File: src/rtl/hist_bin_feeder.sv
// Front end of the histogram RAM pipeline: bins a counted stream of samples
// into ADDR_W-bit addresses with a one-cycle ram_en strobe per sample.
module hist_bin_feeder #(
  parameter int unsigned DATA_W = 16,
  parameter int unsigned ADDR_W = 5,
  parameter int unsigned CNT_W  = 32
) (
  input  logic              clk,
  input  logic              rst,
  input  logic              start,
  input  logic [CNT_W-1:0]  sample_count,
  input  logic [DATA_W-1:0] bin_offset,
  input  logic [3:0]        bin_shift,
  input  logic [DATA_W-1:0] in_data,
  input  logic              in_valid,
  output logic              in_ready,
  output logic [ADDR_W-1:0] addr_r,
  output logic              ram_en,
  output logic              busy,
  output logic              done,
  output logic [15:0]       underflow_cnt,
  output logic [15:0]       overflow_cnt
);

  localparam int unsigned      OOR_W   = 16;
  localparam logic [DATA_W-1:0] BIN_MAX = DATA_W'((2 ** ADDR_W) - 1);
  localparam logic [OOR_W-1:0]  OOR_MAX = '1;

  typedef enum logic [1:0] {IDLE, RUN, DRAIN, DONE} state_t;

  state_t            state;
  logic [CNT_W-1:0]  remaining;
  logic [DATA_W-1:0] offset_q;
  logic [3:0]        shift_q;
  logic              drain_cnt;
  logic              s1_valid;
  logic [DATA_W:0]   s1_diff;

  logic              accept;
  logic [DATA_W-1:0] s1_q;
  logic              s1_neg;
  logic              s1_over;

  // Handshake and stage-2 bin decode from the registered difference
  always_comb begin
    accept  = in_valid && in_ready;
    s1_neg  = s1_diff[DATA_W];
    s1_q    = s1_diff[DATA_W-1:0] >> shift_q;
    s1_over = (s1_q > BIN_MAX);
  end

  always_ff @(posedge clk) begin
    if (rst) begin
      state         <= IDLE;
      remaining     <= '0;
      offset_q      <= '0;
      shift_q       <= '0;
      drain_cnt     <= 1'b0;
      s1_valid      <= 1'b0;
      s1_diff       <= '0;
      in_ready      <= 1'b0;
      addr_r        <= '0;
      ram_en        <= 1'b0;
      busy          <= 1'b0;
      done          <= 1'b0;
      underflow_cnt <= '0;
      overflow_cnt  <= '0;
    end else begin
      done <= 1'b0;

      // Stage 1: offset subtraction on accept
      s1_valid <= accept;
      if (accept) begin
        s1_diff <= {1'b0, in_data} - {1'b0, offset_q};
      end

      // Stage 2: address is forced to zero whenever no sample is present
      ram_en <= s1_valid;
      addr_r <= '0;
      if (s1_valid) begin
        if (s1_neg) begin
          addr_r <= '0;
          if (underflow_cnt != OOR_MAX) underflow_cnt <= underflow_cnt + OOR_W'(1);
        end else if (s1_over) begin
          addr_r <= ADDR_W'(BIN_MAX);
          if (overflow_cnt != OOR_MAX) overflow_cnt <= overflow_cnt + OOR_W'(1);
        end else begin
          addr_r <= s1_q[ADDR_W-1:0];
        end
      end

      unique case (state)
        IDLE: begin
          if (start) begin
            remaining     <= sample_count;
            offset_q      <= bin_offset;
            shift_q       <= bin_shift;
            underflow_cnt <= '0;
            overflow_cnt  <= '0;
            busy          <= 1'b1;
            if (sample_count != '0) begin
              state    <= RUN;
              in_ready <= 1'b1;
            end else begin
              state <= DONE;
              done  <= 1'b1;
            end
          end
        end
        RUN: begin
          if (accept) begin
            remaining <= remaining - CNT_W'(1);
            if (remaining == CNT_W'(1)) begin
              state     <= DRAIN;
              in_ready  <= 1'b0;
              drain_cnt <= 1'b0;
            end
          end
        end
        // Two cycles let the last sample leave stage 2 before done
        DRAIN: begin
          drain_cnt <= 1'b1;
          if (drain_cnt) begin
            state <= DONE;
            done  <= 1'b1;
          end
        end
        DONE: begin
          state <= IDLE;
          busy  <= 1'b0;
        end
        default: state <= IDLE;
      endcase
    end
  end

endmodule

File: config.mk
export PLATFORM = ihp-sg13g2
export DESIGN_NAME = hist_bin_feeder
export DESIGN_NICKNAME = d
export VERILOG_FILES = /design/src/rtl/hist_bin_feeder.sv
export SDC_FILE = /design/constraint.sdc
export NUM_CORES = 1
export LEC_CHECK = 0
export BUFFER_PORTS_ARGS = -buffer_cell sg13g2_buf_2
export CAP_MARGIN = 0
export CELL_PAD_IN_SITES_DETAIL_PLACEMENT = 0
export CELL_PAD_IN_SITES_GLOBAL_PLACEMENT = 1
export CORE_UTILIZATION = 44
export CTS_BUF_LIST = sg13g2_buf_16
export DETAILED_ROUTE_END_ITERATION = 12
export PLACE_DENSITY_LB_ADDON = 0.2
export SLEW_MARGIN = 10
export SYNTH_ARGS = -nofsm -noshare
export SYNTH_HDL_FRONTEND = slang
export SYNTH_SLANG_ARGS = --single-unit
File: constraint.sdc
create_clock -name clk -period 2.4 [get_ports clk]
set_input_delay 0.24 -clock clk [delete_from_list [all_inputs] [get_ports clk]]
set_output_delay 0.24 -clock clk [all_outputs]
set_load 0.01 [all_outputs]
==> results of run 1 <==
==> per-layer routing <==
| layer | track usage [%] | vias to the layer above |
|---|---|---|
| Metal2 | 20.5 | 2951 |
| Metal1 | - | 3571 |
| Metal4 | 0.0313 | 0 |
| Metal3 | 13.8 | 78 |
| Metal5 | 0 | - |
==> Yosys cell counts, types with 19 or more instances <==
library cell / instances / area [um^2]
nand3_1: 39 / 354
nor3_1: 32 / 290
buf_1: 52 / 377
dfrbpq_1: 114 / 5580
a21oi_1: 100 / 907
o21ai_1: 69 / 626
nand2b_1: 20 / 181
nor2_1: 69 / 501
a21o_1: 19 / 241
xnor2_1: 24 / 348
inv_1: 38 / 207
nand2_1: 109 / 791
==> layout by cell type, fill, tap and decap left out, types with 6 or more instances in the layout <==
cell      instances
mux4_1            8
nand3_1          39
tiehi           114
xor2_1           18
a221oi_1         16
nor3_1           32
nor2_1           69
nand2_1         109
a21o_1           19
nand2b_1         20
inv_1            52
a22oi_1          14
nand3b_1          6
buf_1            60
buf_16           49
xnor2_1          24
mux2_1           14
nand4_1          18
buf_2           113
o21ai_1          69
and2_1           16
nor4_1           16
nor2b_1          18
a21oi_1         100
dfrbpq_1        114
==> worst register-to-register path, delay by kind of cell, from the launching register on <==
family | cells | stage delay, ns
AOI/OAI and AO/OA | 6 | 1.20
and+or+nand+nor | 5 | 0.62
DFF | 1 | 0.19
==> power groups by stage <==
stage / clock, mW / sequential (mW) / combinational [mW]
floorplan: 0 / 2.83 / 0.582
global placement: 0 / 2.87 / 0.754
detailed placement: 0 / 2.87 / 0.757
CTS: 3.95 / 2.85 / 0.764
global route: 4.05 / 2.87 / 0.864
finish: 3.91 / 2.85 / 0.763
==> registers in the layout, summed over array words and instances, names as in the netlist <==
register and count:
in_ready 1, shift_q 4, drain_cnt 1, remaining 32, s1_diff 17, done 1
overflow_cnt 16, addr_r 5, s1_valid 1, offset_q 16, state 2, ram_en 1
underflow_cnt 16, busy 1
==> cell families (layout without fill, tap and decap cells) <==
group,Yosys count,count (layout),share of synthesized area (%)
AND/OR/NAND/NOR,365,365,24.6
other,1,114,0.0562
XOR/XNOR,42,42,4.72
AO/OA/AOI/OAI,223,223,17.3
multiplexers,22,22,4.33
flip-flops,114,114,43.2
buffers and inverters,102,274,5.80
==> per-stage QoR <==
| stage | utilization (%) | std cells | area, um^2 | hold WS, ns |
|---|---|---|---|---|
| finish | 59.6 | 1154 | 17000 | 0.128 |
| global route | 59.6 | 1154 | 17000 | 0.0849 |
| CTS | 59.6 | 1154 | 17000 | 0.0986 |
| detailed placement | 51.6 | 1091 | 14700 | 0.289 |
| global placement | 51.6 | 1091 | 14700 | 0.289 |
| floorplan | - | 982 | 13700 | 0.265 |
==> cell type report <==
cell class	instances	area, um^2	share of cell area [%]
sequential	114	5580	32.9
inverter	38	207	1.22
multi-input combinational	652	6570	38.8
clock inverter	14	76.2	0.450
timing repair buffer	173	1460	8.62
tie	114	827	4.88
clock buffer	49	2220	13.1
==> how the worst min path moves through the flow <==
stage | end | slack (ns) | cells past startpoint | startpoint
after floorplan | remaining[7] | 0.26 | 2 | remaining[7]
after global placement | remaining[7] | 0.29 | 2 | remaining[7]
after detailed placement | remaining[7] | 0.29 | 2 | remaining[7]
after CTS | offset_q[10] | 0.1 | 3 | bin_offset[10]
after global routing | remaining[0] | 0.08 | 3 | sample_count[0]
final | offset_q[10] | 0.13 | 3 | bin_offset[10]
==> flow_metrics.py, run 1 <==
metrics = {
    "detailed_routing": {
        "drt-initial-drc-count": 290,
        "drt-metal2-wl_um": 14200,
        "top_layer": "Metal4",
        "ant_nets": 0,
        "wire_per_inst_um": 22.9,
        "first_pass_iters": 4,
        "vias_per_cell": 5.72,
        "drcViolationCount": 0,
        "postRouteWirelength_um": 26400,
        "wl_metal3_um": 11800,
        "dr_wl_metal4_um": 328,
        "vias": 6600,
    },
    "critical_path": {
        "worst-path-max-fanout": 5,
        "worst_setup_path_start_kind": "flip-flop",
        "endpoint_kind": "flip-flop",
        "r2r-end": "s1_diff[14]",
        "max_stage_delay_ns": 0.33,
        "critical_path_buf_inv_count": 0,
        "cp.depth": 11,
        "crit_chain": "nor2b_2 > o21ai_1 > a21oi_2 > o21ai_1 > nand2_1 > a221oi_1 > a21oi_2 > nor4_2 > a21o_2 > and3_1 > nor3_2",
        "crit_start": "offset_q[0]",
        "cp_top_family": "compound AO/OA/AOI/OAI gates",
        "r2r_start": "offset_q[0]",
        "crit_arrival_ns": 2.28,
        "path_class": "flip-flop to flip-flop",
        "cp_slowest_cell": "a221oi_1",
        "rrSetupSlack_ns": 0.28,
        "worst-r2r-cell-count": 11,
        "required_ns": 2.57,
        "crit_end": "s1_diff[14]",
    },
    "placed_design": {
        "routabilityCongestion": 0.496,
        "port_buffers": 112,
        "dp_hpwl_um": 20200,
        "pre_cts_ws_ns": 0.197,
    },
    "clocking": {
        "holdBufCountCts": 0,
        "cts_resized": 0,
        "clk_pin_slew_ns": 0.02,
        "cts_tree": "done",
        "postCtsSetupBuffers": 0,
        "cts_root_buf": "buf_16",
        "htreeDepth": 5,
        "cts_inserted_buffers": 49,
        "clock_sinks": 114,
        "clk_latency_ns": 0.29,
        "cts_max_path_buffers": 3,
    },
    "floorplan": {
        "dieArea_mm2": 0.0426,
        "die_width_um": 206,
        "start_util_pct": 45.4,
        "ios": 113,
        "placementRows": 44,
        "die_height_um": 206,
        "taps": 0,
        "coreArea_mm2": 0.0284,
    },
    "global_routing": {
        "gr-total-overflow": 0,
        "antenna_found_initial": 0,
        "grt_pass1_wl_um": 42200,
        "grt_use_total_pct": 8.42,
        "grt_pass1_vias": 6857,
        "grt_max_degree": 17,
    },
    "yosys": {
        "yosysWarnings": 1,
        "synth_seq_cells": 114,
        "synth_cells": 869,
        "seq_area_frac_synth_pct": 43.2,
        "synth-main-ff-cell": "dfrbpq_1",
        "synthDistinctLibCells": 37,
        "syn_avg_cell_area_um2": 14.9,
        "syn_area_mm2": 0.0129,
    },
    "final_layout": {
        "drive_above_1_share_pct": 15.0,
        "layout-area-overhead-vs-synth_pct": 31.3,
        "fillers": 1541,
        "antenna-diode-count": 0,
        "num-nets-final": 1214,
    },
    "sta": {
        "setup_tns_ns": 0,
        "tightest_slew_ns": 0.390,
        "drv_slew": 0,
        "setup_violations": 0,
        "fmax_mhz": 473,
        "setup_ws_ns": 0.284,
        "period_needed_ns": 2.12,
        "fin_crit_sh_pct": 88.2,
        "drv_fanout": 1,
        "finalHoldViolCount": 0,
        "finClkSkew_ns": 0.0171,
        "slew_headroom_pct": 84.4,
        "rsz0062_at_grt": "false",
    },
    "power": {
        "p_seq_share_pct": 37.9,
        "pwr-share-comb_pct": 10.1,
        "power_density_mw_per_mm2": 444,
        "power_frac_clock_pct": 52.0,
        "fin_total_pwr_mw": 7.53,
        "internal_power_mw": 6.05,
        "p_leak_nw": 826,
        "p_sw_share_pct": 19.7,
        "p_sw_mw": 1.48,
        "vdd_drop_max_v": 0.00476,
    },
    "flow_run": {
        "maxCapViolCount": 0,
    },
    "outcome": {
        "status": "complete, but fails checks",
        "violations": "fanout limit",
    },
    "hold_path": {
        "hp-class": "input port to flip-flop",
    },
}
No activity file was read; power rests on OpenSTA's default activity.
==> inputs of run 2 (changes only) <==
CORE_UTILIZATION = 41   (was 44)
clock period = 1.8 ns   (was 2.4 ns; I/O delays follow)
==> run 2 against run 1 <==
The flow still finishes with violations (fanout limit). First-iteration DRC count grew 5.5%. Sequential cell count stayed put. Wire length up 2.3%.
==> flow_metrics.py, run 2 (synthesis gave the netlist of run 1 again) <==
metrics = {
    "outcome": {
        "status": "complete, but fails checks",
        "violations": "fanout limit",
    },
    "clocking": {
        "cts_max_path_buffers": 3,
        "clk_latency_ns": 0.28,
        "cts_inserted_buffers": 49,
        "cts_tree": "done",
        "clk_pin_slew_ns": 0.02,
        "clock_sinks": 114,
        "cts_root_buf": "buf_16",
        "htreeDepth": 5,
        "holdBufCountCts": 0,
    },
    "detailed_routing": {
        "postRouteWirelength_um": 27000,
        "drt-initial-drc-count": 306,
        "dr_wl_metal4_um": 330,
        "first_pass_iters": 5,
        "wire_per_inst_um": 22.3,
        "wl_metal3_um": 12300,
        "vias_per_cell": 5.58,
        "ant_nets": 0,
        "drt-metal2-wl_um": 14400,
        "vias": 6742,
        "drcViolationCount": 0,
    },
    "sta": {
        "drv_fanout": 1,
        "fmax_mhz": 563,
        "finalHoldViolCount": 0,
        "rsz0062_at_grt": "true",
        "fin_crit_sh_pct": 98.8,
        "setup_violations": 0,
        "hold_slack_ns": 0.0668,
        "setup_ws_ns": 0.0223,
        "tightest_slew_ns": 0.370,
        "drv_slew": 0,
        "slew_headroom_pct": 85.2,
        "setup_tns_ns": 0,
        "finClkSkew_ns": 0.00460,
        "period_needed_ns": 1.78,
    },
    "critical_path": {
        "r2r-end": "s1_diff[14]",
        "cp_slowest_cell": "nor4_2",
        "crit_arrival_ns": 1.94,
        "crit_chain": "nor2b_2 > o21ai_1 > a21oi_2 > o21ai_1 > buf_2 > a21oi_1 > a221oi_1 > buf_2 > a21oi_2 > nor4_2 > a21o_2 > and3_1 > nor3_2",
        "rrSetupSlack_ns": 0.02,
        "r2r_start": "offset_q[1]",
        "endpoint_kind": "flip-flop",
        "crit_end": "s1_diff[14]",
        "worst_setup_path_start_kind": "flip-flop",
        "required_ns": 1.97,
        "worst-r2r-cell-count": 13,
        "worst-path-max-fanout": 5,
        "path_class": "flip-flop to flip-flop",
        "crit_start": "offset_q[1]",
        "max_stage_delay_ns": 0.20,
    },
    "floorplan": {
        "taps": 0,
        "dieArea_mm2": 0.0451,
        "placementRows": 46,
        "start_util_pct": 41.9,
        "die_height_um": 212,
        "die_width_um": 212,
        "ios": 113,
        "coreArea_mm2": 0.0308,
    },
    "final_layout": {
        "multi_input_area_mm2": 0.00666,
        "drive_above_1_share_pct": 16.5,
        "largest_reg_flops": 32,
        "regMostFlops": "remaining",
        "antenna-diode-count": 0,
        "num-nets-final": 1269,
        "final_common_cell": "buf_2",
        "seq_area_mm2": 0.00559,
        "fillers": 1754,
        "largestRegisters": "remaining x32, s1_diff x17",
        "fin_area_mm2": 0.0175,
        "layout-area-overhead-vs-synth_pct": 35.3,
        "mostFrequentLayoutCells": "buf_2, tiehi, dfrbpq_1",
    },
    "power": {
        "p_seq_share_pct": 37.5,
        "p_sw_share_pct": 19.9,
        "power_frac_clock_pct": 51.7,
        "internal_power_mw": 8.12,
        "p_leak_nw": 936,
        "power_density_mw_per_mm2": 580,
        "fin_total_pwr_mw": 10.1,
        "vdd_drop_max_v": 0.0131,
        "p_sw_mw": 2.02,
        "pwr-share-comb_pct": 10.8,
    },
    "global_routing": {
        "antenna_found_initial": 0,
        "grt_pass1_wl_um": 43000,
        "grt_max_degree": 17,
        "grt_pass1_vias": 7098,
        "gr-total-overflow": 0,
        "grt_use_total_pct": 8.04,
    },
    "placed_design": {
        "dp_hpwl_um": 20700,
        "routabilityCongestion": 0.506,
        "postPlaceCellArea_mm2": 0.0150,
        "port_buffers": 112,
        "pre_cts_ws_ns": -0.0418,
    },
    "hold_path": {
        "hp-class": "input port to flip-flop",
    },
    "flow_run": {
        "maxCapViolCount": 0,
    },
}
run 2: cell count changes in the layout (fill, tap and decap cells not counted), sizes merged:
cell / delta
buf: +55
run 2: routing by layer:
metal   GRT usage [%]  part of all wire, %  vias to the layer above
Metal2           19.3                   53                     2979
Metal1              -                    -                     3688
Metal3           13.4                   46                       75
Metal5              0                    0                        -
Metal4              0                  1.2                        0
run 2: how the worst min path moves through the flow:
stage	to	start	slack, ns	cells after the start
final	offset_q[10]	bin_offset[10]	0.07	3
after CTS	offset_q[10]	bin_offset[10]	0.04	3
after detailed placement	offset_q[1]	offset_q[1]	0.30	2
after global placement	offset_q[1]	offset_q[1]	0.29	2
after global routing	offset_q[10]	bin_offset[10]	0.04	3
after floorplan	remaining[7]	remaining[7]	0.26	2
run 2: critical path: cells and delay by family (launching register included):
family | cells | cell delay, ns
buffers and inverters | 2 | 0.25
AND/OR/NAND/NOR | 4 | 0.44
AO/OA/AOI/OAI | 7 | 0.79
flip-flops | 1 | 0.18
run 2: what timing repair did:
item                       4_1_cts  5_1_grt
setup endpoints to repair        9       20
resized for setup                2       15
gates cloned                     0        0
setup buffers                    2        7
pin swaps                        4       16
run 2: power groups by stage:
stage                     registers, mW  clock network [mW]  logic (mW)
after floorplan                    3.78                   0       0.776
after global placement             3.82                   0        1.07
after detailed placement           3.82                   0        1.07
after CTS                          3.80                5.29        1.08
after global routing               3.82                5.44        1.24
final                              3.80                5.24        1.10
run 2: per-stage QoR:
step | utilization [%] | std cells
3_5_place_dp | 48.8 | 1137
6_report | 56.7 | 1209
4_1_cts | 56.3 | 1202
5_1_grt | 56.7 | 1209
2_1_floorplan | - | 982
3_3_place_gp | 48.8 | 1137
run 2: cell type report:
type / count / share of cell area [%]
multi-input combinational: 652 / 38.1
sequential: 114 / 32.0
clock buffer: 49 / 12.7
timing repair buffer: 228 / 10.8
tie: 114 / 4.73
inverter: 38 / 1.18
clock inverter: 14 / 0.436
==> inputs of run 3 (changes only) <==
REMOVE_ABC_BUFFERS = 1   (was default)
==> run 3 against run 2 <==
The run ends with fanout limit, setup timing unresolved. Register-to-register slack worse by 0.06 ns. Non-clock buffer count down 6. Sequential share of layout area about the same. Combinational power about the same. Hold slack worse by 0.0054 ns. Cell count down 0.50%. Clock-buffer cell count unchanged. Sequential power about the same. Sequential cell count unchanged. First-iteration DRC count down 0.65%. Global-route usage up 0.17 points. Largest power group unchanged. Highest routed layer is now Metal5.
==> flow_metrics.py, run 3 (synthesis gave the netlist of run 1 again) <==
metrics = {
    "outcome": {
        "status": "complete, but fails checks",
        "violations": "fanout limit, setup timing",
    },
    "critical_path": {
        "worst-r2r-cell-count": 15,
        "path_class": "flip-flop to flip-flop",
        "rrSetupSlack_ns": -0.04,
        "critical_path_buf_inv_count": 4,
        "cp_common_cell": "o21ai_1",
        "crit_chain": "nor2b_2 > o21ai_1 > a21oi_2 > o21ai_1 > buf_2 > o21ai_1 > a221oi_1 > buf_2 > buf_2 > buf_8 > o21ai_1 > and3_1 > o21ai_1 > nand3b_1 > a21oi_1",
        "r2r_start": "offset_q[1]",
        "worst_setup_path_start_kind": "flip-flop",
        "cp_slowest_cell": "dfrbpq_1",
        "crit_start": "offset_q[1]",
        "cp_top_family": "compound AO/OA/AOI/OAI gates",
        "endpoint_kind": "flip-flop",
        "worst-path-max-fanout": 4,
        "crit_arrival_ns": 2.00,
        "max_stage_delay_ns": 0.17,
        "required_ns": 1.96,
        "r2r-end": "s1_diff[12]",
    },
    "power": {
        "power_density_mw_per_mm2": 581,
        "p_sw_share_pct": 19.9,
        "power_frac_clock_pct": 51.6,
        "fin_total_pwr_mw": 10.2,
        "p_sw_mw": 2.02,
        "pwr-share-comb_pct": 11.0,
        "vdd_drop_max_v": 0.0135,
        "p_leak_nw": 932,
        "p_seq_share_pct": 37.4,
        "internal_power_mw": 8.13,
    },
    "sta": {
        "setup_ws_ns": -0.0351,
        "setup_violations": 1,
        "drv_fanout": 1,
        "finalHoldViolCount": 0,
        "period_needed_ns": 1.84,
        "slew_headroom_pct": 83.1,
        "fin_crit_sh_pct": 102,
        "rsz0062_at_grt": "true",
        "finClkSkew_ns": 0.00736,
        "fmax_mhz": 545,
        "tightest_slew_ns": 0.424,
        "drv_slew": 0,
    },
    "global_routing": {
        "grt_use_total_pct": 8.22,
        "antenna_found_initial": 0,
        "grt_pass1_vias": 6880,
        "gr-total-overflow": 0,
        "grt_pass1_wl_um": 43200,
        "grt_max_degree": 17,
    },
    "clocking": {
        "holdBufCountCts": 0,
        "cts_inserted_buffers": 49,
        "htreeDepth": 5,
        "cts_tree": "done",
        "clock_sinks": 114,
        "clk_pin_slew_ns": 0.02,
        "clk_latency_ns": 0.29,
        "cts_max_path_buffers": 3,
        "cts_root_buf": "buf_16",
    },
    "placed_design": {
        "port_buffers": 112,
        "routabilityCongestion": 0.514,
        "placedCellCount": 1132,
        "dp_hpwl_um": 20900,
    },
    "final_layout": {
        "largest_reg_flops": 32,
        "layout.cells.non_filler": 1203,
        "regMostFlops": "remaining",
        "postLayoutCoreUtil_pct": 56.7,
        "antenna-diode-count": 0,
        "fillers": 1775,
        "mostFrequentLayoutCells": "buf_2, tiehi, dfrbpq_1",
        "largestRegisters": "remaining x32, s1_diff x17",
        "num-nets-final": 1263,
        "drive_above_1_share_pct": 16.5,
        "layout-area-overhead-vs-synth_pct": 35.2,
        "final_common_cell": "buf_2",
    },
    "floorplan": {
        "placementRows": 46,
        "start_util_pct": 41.9,
        "coreArea_mm2": 0.0308,
        "die_height_um": 212,
        "die_width_um": 212,
        "dieArea_mm2": 0.0451,
        "taps": 0,
        "ios": 113,
    },
    "hold_path": {
        "worst_hold_path.endpoint": "offset_q[1]",
        "hp-class": "input port to flip-flop",
        "hold_start": "bin_offset[1]",
        "hold_depth": 3,
    },
    "detailed_routing": {
        "vias": 6790,
        "ant_nets": 0,
        "first_pass_iters": 6,
        "drt-initial-drc-count": 304,
        "drcViolationCount": 0,
        "postRouteWirelength_um": 27500,
        "wire_per_inst_um": 22.9,
        "vias_per_cell": 5.64,
    },
    "flow_run": {
        "maxCapViolCount": 0,
    },
}
[run 3: changes by cell type in the layout (fill, tap and decap cells not counted), moves of 4 or more]
cell,previous run,this run
buf_8,1,5
nor4_1,11,16
buf_2,124,120
nor4_2,7,2
buf_1,103,95
[run 3: how the worst max path moves through the flow]
| stage | to | depth (start not counted) |
|---|---|---|
| 5_1_grt | s1_diff[12] | 15 |
| 4_1_cts | s1_diff[12] | 14 |
| 3_3_place_gp | s1_diff[15] | 15 |
| 2_1_floorplan | remaining[29] | 6 |
| 6_report | s1_diff[12] | 15 |
| 3_5_place_dp | overflow_cnt[8] | 10 |
[run 3: metrics by stage]
step	cell area, um^2	hold WS [ns]	setup TNS, ns	setup WS [ns]
5_1_grt	17500	0.0281	-0.765	-0.153
4_1_cts	17300	0.0333	-0.00124	-0.00124
6_report	17500	0.0614	-0.0351	-0.0351
3_3_place_gp	15000	0.291	-0.0181	-0.0139
3_5_place_dp	15000	0.295	-0.0193	-0.0193
2_1_floorplan	13200	0.233	-12.72	-0.387
[run 3: worst min-delay path: cells and delay by family]
kind                   cells  cell delay, ns
buffers and inverters      1            0.06
AOI/OAI and AO/OA          1            0.05
and+or+nand+nor            1            0.03
[run 3: layer usage]
layer   routed length [um]  part of all wire [%]  vias up  GRT usage, %
Metal2               15500                    56     3015          21.2
Metal4                 460                   1.7        6             0
Metal5                 104                  0.38        -             0
Metal3               11500                    42       89          12.5
Metal1                   -                     -     3680             -
[run 3: area by class of cell]
class	instances	area (um^2)	area share [%]
multi-input combinational	652	6620	37.9
sequential	114	5590	32.0
clock buffer	49	2220	12.7
timing repair buffer	222	1930	11.0
tie	114	827	4.74
inverter	38	207	1.18
clock inverter	14	76.2	0.436
[run 3: power by group through the flow]
stage                     logic (mW)  clock network, mW  registers, mW
after global routing            1.26               5.44           3.82
after global placement          1.08                  0           3.82
after detailed placement        1.08                  0           3.82
after CTS                       1.09               5.29           3.80
after floorplan                0.674                  0           3.81
final                           1.12               5.23           3.80
[run 3: timing repair]
item | CTS | global route
pin swaps | 2 | 9
setup buffers | 0 | 8
endpoints found under the setup margin | 3 | 17
gates resized for setup | 2 | 14
hold endpoints to repair | 0 | 0
cloned | 0 | 0
